File: config.mk
export PLATFORM = asap7
export DESIGN_NAME = ifu_fetch
export DESIGN_NICKNAME = d
export VERILOG_FILES = /design/src/rtl/mini_cpu_pkg.sv /design/src/rtl/ifu_fifo.sv /design/src/rtl/ifu_fetch.sv
export SDC_FILE = /design/constraint.sdc
export NUM_CORES = 1
export LEC_CHECK = 0
export BUFFER_PORTS_ARGS = -buffer_cell BUFx2_ASAP7_75t_R
export CAP_MARGIN = 20
export CORE_UTILIZATION = 24
export CORNER = TC
export DETAILED_ROUTE_END_ITERATION = 10
export SLEW_MARGIN = 0
export SYNTH_ARGS = -nofsm -noshare
export SYNTH_HDL_FRONTEND = slang
export SYNTH_SLANG_ARGS = --single-unit
File: constraint.sdc
# times in ps, capacitances in fF
create_clock -name clk -period 737 [get_ports clk]
set_input_delay 147.4 -clock clk [delete_from_list [all_inputs] [get_ports clk]]
set_output_delay 147.4 -clock clk [all_outputs]
set_load 2 [all_outputs]
File: src/rtl/mini_cpu_pkg.sv
// Shared CPU-wide constants and types used by the fetch stage.
`timescale 1ns/1ps
package mini_cpu_pkg;

    localparam int              XLEN             = 32;
    localparam int              INSTR_W          = 32;
    localparam logic [XLEN-1:0] DEFAULT_RESET_PC = 32'h0000_0000;
    localparam logic [XLEN-1:0] PC_STEP          = 32'd4;
    localparam logic [31:0]     NOP_INSTR        = 32'h0000_0013;

    typedef struct packed {
        logic [XLEN-1:0]    pc;
        logic [INSTR_W-1:0] instr;
    } fetch_pkt_t;

    function automatic logic [XLEN-1:0] word_align(input logic [XLEN-1:0] addr);
        return {addr[XLEN-1:2], 2'b00};
    endfunction

endpackage

File: src/rtl/ifu_fifo.sv
// Synchronous FIFO with flush; used as the fetch PC queue and the instruction buffer.
`timescale 1ns/1ps
module ifu_fifo #(
    parameter int WIDTH = 32,
    parameter int DEPTH = 2
) (
    input  logic                     clk,
    input  logic                     reset_n,
    input  logic                     push,
    input  logic                     pop,
    input  logic                     flush,
    input  logic [WIDTH-1:0]         wdata,
    output logic [WIDTH-1:0]         rdata,
    output logic                     full,
    output logic                     empty,
    output logic [$clog2(DEPTH):0]   count
);

    localparam int          AW      = $clog2(DEPTH);
    localparam logic [AW:0] DEPTH_C = (AW+1)'(DEPTH);

    logic [WIDTH-1:0] mem [DEPTH];
    logic [AW-1:0]    wr_ptr;
    logic [AW-1:0]    rd_ptr;
    logic             do_push;
    logic             do_pop;

    assign empty   = (count == '0);
    assign full    = (count == DEPTH_C);
    assign do_pop  = pop & ~empty;
    // a pop in the same cycle frees the slot, so a full FIFO may still accept
    assign do_push = push & (~full | do_pop);
    assign rdata   = mem[rd_ptr];

    always_ff @(posedge clk or negedge reset_n) begin
        if (!reset_n) begin
            wr_ptr <= '0;
            rd_ptr <= '0;
            count  <= '0;
        end else if (flush) begin
            wr_ptr <= '0;
            rd_ptr <= '0;
            count  <= '0;
        end else begin
            if (do_push) wr_ptr <= wr_ptr + AW'(1);
            if (do_pop)  rd_ptr <= rd_ptr + AW'(1);
            count <= count + (AW+1)'(do_push) - (AW+1)'(do_pop);
        end
    end

    always_ff @(posedge clk) begin
        if (do_push && !flush) mem[wr_ptr] <= wdata;
    end

endmodule

File: src/rtl/ifu_fetch.sv
// Instruction fetch stage: PC generation, imem req/gnt/rvalid handshake, instruction buffer, redirect.
// Optional build macro IFU_PERF_CNT_EN adds perf_fetch_cnt / perf_bubble_cnt outputs.
`timescale 1ns/1ps
module ifu_fetch
    import mini_cpu_pkg::*;
#(
    parameter logic [XLEN-1:0] RESET_PC   = DEFAULT_RESET_PC,
    parameter int              FIFO_DEPTH = 2
) (
    input  logic               clk,
    input  logic               reset_n,
    output logic               imem_req,
    output logic [XLEN-1:0]    imem_addr,
    input  logic               imem_gnt,
    input  logic               imem_rvalid,
    input  logic [INSTR_W-1:0] imem_rdata,
    input  logic               redirect,
    input  logic [XLEN-1:0]    redirect_pc,
    input  logic               stall,
    output logic               out_valid,
    output logic [INSTR_W-1:0] out_instr,
    output logic [XLEN-1:0]    out_pc
`ifdef IFU_PERF_CNT_EN
    ,
    output logic [31:0]        perf_fetch_cnt,
    output logic [31:0]        perf_bubble_cnt
`endif
);

    localparam int             CNT_W      = $clog2(FIFO_DEPTH) + 1;
    localparam logic [CNT_W:0] CREDIT_MAX = (CNT_W+1)'(FIFO_DEPTH);

    logic [XLEN-1:0]  pc_req;
    logic [CNT_W-1:0] discard;
    logic [CNT_W-1:0] outstanding;
    logic [CNT_W-1:0] buf_count;
    logic [CNT_W:0]   in_flight;
    logic [XLEN-1:0]  pcq_head;
    logic             pcq_full;
    logic             pcq_empty;
    logic             buf_full;
    logic             buf_empty;
    fetch_pkt_t       buf_wdata;
    fetch_pkt_t       buf_head;
    logic             issue;
    logic             rsp;
    logic             rsp_keep;
    logic             deliver;

    // outstanding requests are exactly the PC-queue occupancy
    assign in_flight = {1'b0, outstanding} + {1'b0, buf_count};
    assign imem_req  = reset_n & ~redirect & ~pcq_full & ~buf_full & (in_flight < CREDIT_MAX);
    assign imem_addr = pc_req;
    assign issue     = imem_req & imem_gnt;
    assign rsp       = imem_rvalid & ~pcq_empty;
    assign rsp_keep  = rsp & (discard == '0);
    assign deliver   = ~buf_empty & ~stall;

    assign buf_wdata.pc    = pcq_head;
    assign buf_wdata.instr = imem_rdata;

    assign out_valid = ~buf_empty;
    assign out_instr = buf_empty ? '0 : buf_head.instr;
    assign out_pc    = buf_empty ? '0 : buf_head.pc;

    ifu_fifo #(.WIDTH(XLEN), .DEPTH(FIFO_DEPTH)) u_pc_queue (
        .clk     (clk),
        .reset_n (reset_n),
        .push    (issue),
        .pop     (rsp),
        .flush   (1'b0),
        .wdata   (pc_req),
        .rdata   (pcq_head),
        .full    (pcq_full),
        .empty   (pcq_empty),
        .count   (outstanding)
    );

    ifu_fifo #(.WIDTH($bits(fetch_pkt_t)), .DEPTH(FIFO_DEPTH)) u_instr_buf (
        .clk     (clk),
        .reset_n (reset_n),
        .push    (rsp_keep),
        .pop     (deliver),
        .flush   (redirect),
        .wdata   (buf_wdata),
        .rdata   (buf_head),
        .full    (buf_full),
        .empty   (buf_empty),
        .count   (buf_count)
    );

    // in-flight responses at redirect time are older-path words and must be dropped
    always_ff @(posedge clk or negedge reset_n) begin
        if (!reset_n) begin
            pc_req  <= RESET_PC;
            discard <= '0;
        end else if (redirect) begin
            pc_req  <= word_align(redirect_pc);
            discard <= outstanding - CNT_W'(rsp);
        end else begin
            if (issue) pc_req <= pc_req + PC_STEP;
            if (rsp && discard != '0) discard <= discard - CNT_W'(1);
        end
    end

`ifdef IFU_PERF_CNT_EN
    always_ff @(posedge clk or negedge reset_n) begin
        if (!reset_n) begin
            perf_fetch_cnt  <= '0;
            perf_bubble_cnt <= '0;
        end else begin
            if (deliver && perf_fetch_cnt != '1)
                perf_fetch_cnt <= perf_fetch_cnt + 32'd1;
            if (buf_empty && !redirect && perf_bubble_cnt != '1)
                perf_bubble_cnt <= perf_bubble_cnt + 32'd1;
        end
    end
`else
    // performance counters are not built in this configuration
`endif

    rvalid_has_owner: assert property (@(posedge clk) disable iff (!reset_n)
        imem_rvalid |-> !pcq_empty);

endmodule

### After elaboration in Yosys (flattened, before gate mapping)

Memory sizes are Yosys's and may differ from the RTL's.
Index checks and enable logic that the tools add are counted.

| storage, ports and cells | value |
|---|---|
| bits in registers | 42 |
| bits in writable memories | 192 |
| bits of input ports | 70 |
| output and inout port bits | 98 |
| logic and storage cells | 71 |
| memories | 2 |

Memories:

| memory | words | bits a word | read ports | clocked after memory_dff | wr ports | line | source |
|---|---|---|---|---|---|---|---|
| u_instr_buf.mem | 2 | 64 | 1 | 0 | 1 | ifu_fifo.sv:22 | `logic [WIDTH-1:0] mem [DEPTH];` |
| u_pc_queue.mem | 2 | 32 | 1 | 0 | 1 | ifu_fifo.sv:22 |  |

| operators by class | value |
|---|---|
| $add $sub $neg | 12 |
| order comparisons | 1 |
| equality and inequality tests | 2 |
| multiplexer cells | 15 |
| bitwise operators | 20 |
| reductions and logical operators | 11 |

Operators with widths:

| kind | number |
|---|---|
| $mux W32 | 4 |
| $add A32 B3 Y32 const B | 1 |
| $and A1 B1 Y1 | 12 |
| $reduce_bool A2 Y1 | 5 |
| $mux W1 | 8 |
| $logic_not A2 Y1 | 3 |
| $mux W2 | 3 |
| $not A1 Y1 | 6 |
| $sub A2 B1 Y2 | 3 |
| $add A1 B1 Y1 const B | 4 |
| $add A2 B1 Y2 | 2 |
| $eq A2 B2 Y1 const B | 2 |
| $add A2 B2 Y3 | 1 |
| $lt A3 B2 Y1 const B | 1 |
| $logic_and A1 B1 Y1 | 2 |
| $or A1 B1 Y1 | 2 |
| $sub A2 B1 Y2 const B | 1 |
| $logic_not A1 Y1 | 1 |

### Depth between registers and ports, before layout

| depth | value |
|---|---|
| depth after elaboration | 9 |
| mapped depth | 7 |
| depth with buffers taken out | 5 |

### By module

Synthesis repeated with hierarchy kept, for this count alone.

| unflattened totals | value |
|---|---|
| cells, all modules | 1360 |
| area, all modules | 175.354 µm² |

Modules (own cells, without submodules):

| module | instances | cells each | area each (µm²) | seq. area each (µm²) |
|---|---|---|---|---|
| ifu_fifo at u_instr_buf | 1 | 665 | 90.600 | 38.841 |
| ifu_fifo at u_pc_queue | 1 | 377 | 46.773 | 20.179 |
| ifu_fetch | 1 | 318 | 37.981 | 12.131 |

### Least setup slack after synthesis

Ideal clock, no wire load.

| timing | value |
|---|---|
| path kind | input to output |
| from | input redirect |
| to | output imem_req |
| arrival time | 250.8 ps |
| data required time | 589.6 ps |
| path slack | 338.8 ps |
| cell stages on the path | 3 |
| path buffers | 1 |
| cells stage by stage | INVx1 > BUFx2 > AND5x1 |

| on the way | value |
|---|---|
| longest elaborated chain between the ends | 5 |

RTL lines:

| element | line | source |
|---|---|---|
| from (decl) | ifu_fetch.sv:17 | `input logic redirect,` |
| $not A1 Y1 | ifu_fetch.sv:52 | `assign imem_req = reset_n & ~redirect & ~pcq_full & ~buf_full & (in_flight < CREDIT_MAX);` |
| $and A1 B1 Y1 (4 in a row) | ifu_fetch.sv:52 |  |
| to (decl) | ifu_fetch.sv:12 | `output logic imem_req,` |

Every way passes these cells.

### Worst setup path after layout

| timing | value |
|---|---|
| from | register u_instr_buf.count[1] |
| to | output out_instr[2] |

| on the way | value |
|---|---|
| longest elaborated chain between the ends | 2 |

RTL lines:

| element | line | source |
|---|---|---|
| from (decl) | ifu_fifo.sv:16 | `output logic [$clog2(DEPTH):0] count` |
| from (signal assigned) | ifu_fifo.sv:47 | `count <= count + (AW+1)'(do_push) - (AW+1)'(do_pop);` |
| $logic_not A2 Y1 | ifu_fifo.sv:28 | `assign empty = (count == '0);` |
| $mux W32 | ifu_fetch.sv:63 | `assign out_instr = buf_empty ? '0 : buf_head.instr;` |
| to (decl) | ifu_fetch.sv:21 | `output logic [INSTR_W-1:0] out_instr,` |

Every way passes these cells.

==> flow_summary.json <==
{
  "drtIter0Drc": 264,
  "power.density_mw_per_mm2": 9543,
  "rsz0062_at_grt": "false",
  "tightest_slew_ps": 229.8,
  "synth_comb_area_leader": "compound AO/OA/AOI/OAI gates",
  "critPathKind": "flip-flop to primary output",
  "drv_slew": 0,
  "fin_hold_ws_ps": 65.56,
  "hpwl_um": 2450,
  "synth-compound-area-share": 0.2466,
  "hold_class": "flip-flop to flip-flop",
  "dpl_cell_area_um2": 169.1,
  "areaGrowthSynthToFinish_pct": 13.55,
  "cts_tree": "built",
  "synthCells": 1205,
  "io_buffers": 161,
  "period_share": 0.7537,
  "ys_types": 35,
  "critPathLaunchType": "flip-flop",
  "start_util": 0.2429,
  "path_max_fanout": 49,
  "cts.clk_slew.worst_paths_ps": 17,
  "final-setup-viol-count": 0,
  "cellLeakagePower_nw": 139.2,
  "cts_setup_buffers": 0,
  "drc": 0,
  "grt_pass1_vias": 9850,
  "ir_worst_vdd_uv": 1980,
  "ctsResizeCount": 0,
  "layout.nets": 1416,
  "ctsHoldBuffers": 0,
  "drt.antenna.violating_nets": 0,
  "synthSimpleGateAreaFrac": 0.2148,
  "outcome": "completed",
  "m3_wirelength_um": 1622,
  "synth-seq-area-share": 0.4464,
  "dp.cells": 1562,
  "required_ps": 590,
  "max_freq_mhz": 1800,
  "cap_violations": 0,
  "ys_top_cells_by_area": "DFFHQNx1 (35%), NAND2x1 (11%), OA21x2 (10%), DFFASRHQNx1 (9.8%), AO21x1 (5.9%)",
  "wirelength_um": 3531,
  "cpPeakStageDelay_ps": 84,
  "final.setup.tns_ps": 0,
  "antennaDiodeCount": 0,
  "skew_ps": 8.820,
  "fp-row-count": 93,
  "synth.top_cell.area_share": 0.3480,
  "fin_cells": 1588,
  "ios": 168,
  "die_y_um": 27.35,
  "die_w_um": 27.35,
  "syn-mean-instance-area_um2": 0.1279,
  "finalCriticalPeriod_ps": 555.5,
  "routed_via_density": 6.741,
  "core_area_um2": 634.6,
  "wl_per_cell_um": 2.224,
  "cts-root-buf": "BUFx8",
  "final_area_um2": 175.1,
  "multi_input_area_um2": 72.10,
  "cts_max_level": 1,
  "cts_buffers": 15,
  "wl_m2_um": 1433,
  "grt_max_degree": 97,
  "ys_warn_count": 1,
  "netlist_area_um2": 154.2,
  "clkLatencyLatePin_ps": 86,
  "finalHoldViolCount": 0,
  "grt_overflow": 0,
  "drive_above_1_share": 0.3380,
  "m4_length_um": 382,
  "crit_path_top_delay_cell": "DFFASRHQNx1",
  "fill_cells": 2884,
  "end_kind": "primary output",
  "synth_xor_area_frac": 0.006242,
  "ys_seq_elements": 224,
  "place_congestion": 0.5262,
  "clock_sinks": 224,
  "synth_fa_ha_area_frac": 0,
  "synth_top_area_cell": "DFFHQNx1",
  "setup_slack_ps": 181.5,
  "path_cells": "NAND2x1 > BUFx3 > OA211x2 > BUFx2",
  "first_pass_iters": 4,
  "crit_arrival_ps": 408,
  "pre_cts_ws_ps": 109.8,
  "relSlewSlack": 0.2818,
  "clk_path_buf_depth": 3,
  "routed-via-count": 10705,
  "regArea_um2": 68.82,
  "grt_pass1_wl_um": 5314,
  "die-area_um2": 747.7,
  "gr-usage-all-layers": 0.05548
}
[per-stage QoR]
stage / power [mW] / utilization
after global placement: 1.390 / 0.2665
after CTS: 1.683 / 0.2759
after global routing: 1.734 / 0.2759
final: 1.671 / 0.2759
after floorplan: 1.312 / -
after detailed placement: 1.399 / 0.2665
[layer usage]
layer  share of wire  up-vias  global-route usage
M1                 -     4233                   -
M2              0.41     5850              0.1299
M3              0.46      526              0.1086
M4              0.11       96             0.02240
M5             0.026        0             0.01004
M6                 0        0                   0
M7                 0        -                   0
[cell type report]
| type | count | share of cell area |
|---|---|---|
| Tap cell | 233 | 0.03881 |
| Tie cell | 44 | 0.01099 |
| Clock buffer | 19 | 0.02898 |
| Sequential cell | 224 | 0.3931 |
| Inverter | 144 | 0.03598 |
| Multi-Input combinational cell | 742 | 0.4118 |
| Timing Repair Buffer | 175 | 0.07537 |
| Clock inverter | 7 | 0.004914 |
[cell usage after synthesis, drive strengths merged]
library cell	number
OR2	10
NAND3	1
NAND2	189
OA211	69
AO22	5
TIEHI	1
AND4	4
OR3	48
XOR2	3
AO32	12
AO21	104
INV	144
AND5	3
AOI211	2
AOI21	1
OR4	14
NOR2	77
OAI22	1
NOR3	2
OAI21	4
AND2	9
OA21	157
XNOR2	3
DFFASRHQN	40
AO221	7
DFFHQN	184
AND3	8
TIELO	1
OR5	5
BUF	93
AO222	4
[final timing paths]
check / startpoint / to / slack, ps / cells past startpoint
max: u_instr_buf.count[1] / out_instr[2] / 182 / 4
min: u_instr_buf.mem[1][2] / u_instr_buf.mem[1][2] / 66 / 2
max reg2reg: u_pc_queue.count[1] / u_pc_queue.mem[0][25] / 294 / 7
min reg2reg: u_instr_buf.mem[1][2] / u_instr_buf.mem[1][2] / 66 / 2
max in group asynchronous: reset_n / u_instr_buf.count[0] / 590 / 2
min in group asynchronous: reset_n / imem_addr[23] / 98 / 2
[cell families after synthesis]
kind of cell           count (synthesis)
AO/OA/AOI/OAI                        366
XOR/XNOR                               6
buffers and inverters                237
flip-flops                           224
other                                  2
AND/OR/NAND/NOR                      370
[critical path: cells and delay by family, from the launching register on]
family / cells / cell delay, ps
AND/OR/NAND/NOR: 1 / 78
buffers and inverters: 2 / 101
flip-flops: 1 / 84
AO/OA/AOI/OAI: 1 / 45
[state kept, by name, indices dropped and copies added (netlist names)]
signal	flops
u_instr_buf.rd_ptr	1
u_instr_buf.mem	124
u_pc_queue.wr_ptr	1
u_pc_queue.rd_ptr	1
imem_addr	30
u_instr_buf.count	2
u_pc_queue.count	2
u_instr_buf.wr_ptr	1
discard	2
u_pc_queue.mem	60
[power by group]
group / switching, mW / internal [mW] / total (mW)
Clock: 0.137 / 0.149 / 0.286
Sequential: 0.122 / 0.646 / 0.768
Combinational: 0.281 / 0.335 / 0.616
Total: 0.540 / 1.13 / 1.67
[cells in the final DEF, fill, tap and decap left out, types with 5 or more instances in the layout]
cell,synthesis,final
INVx1,144,144
OR2x2,10,10
AO32x1,12,12
BUFx3,1,10
NOR2x1,77,77
DFFASRHQNx1,40,40
BUFx2,91,161
AND2x2,9,9
TIEHIx1,1,40
OR5x1,5,5
OA21x2,157,157
AO21x1,104,104
NAND2x1,189,189
OA211x2,69,69
OR3x1,47,47
AO22x1,5,5
AND3x1,8,8
OR4x1,13,13
AO221x1,7,7
DFFHQNx1,184,184
BUFx16f,0,12
(Power assumes the default switching activity.)
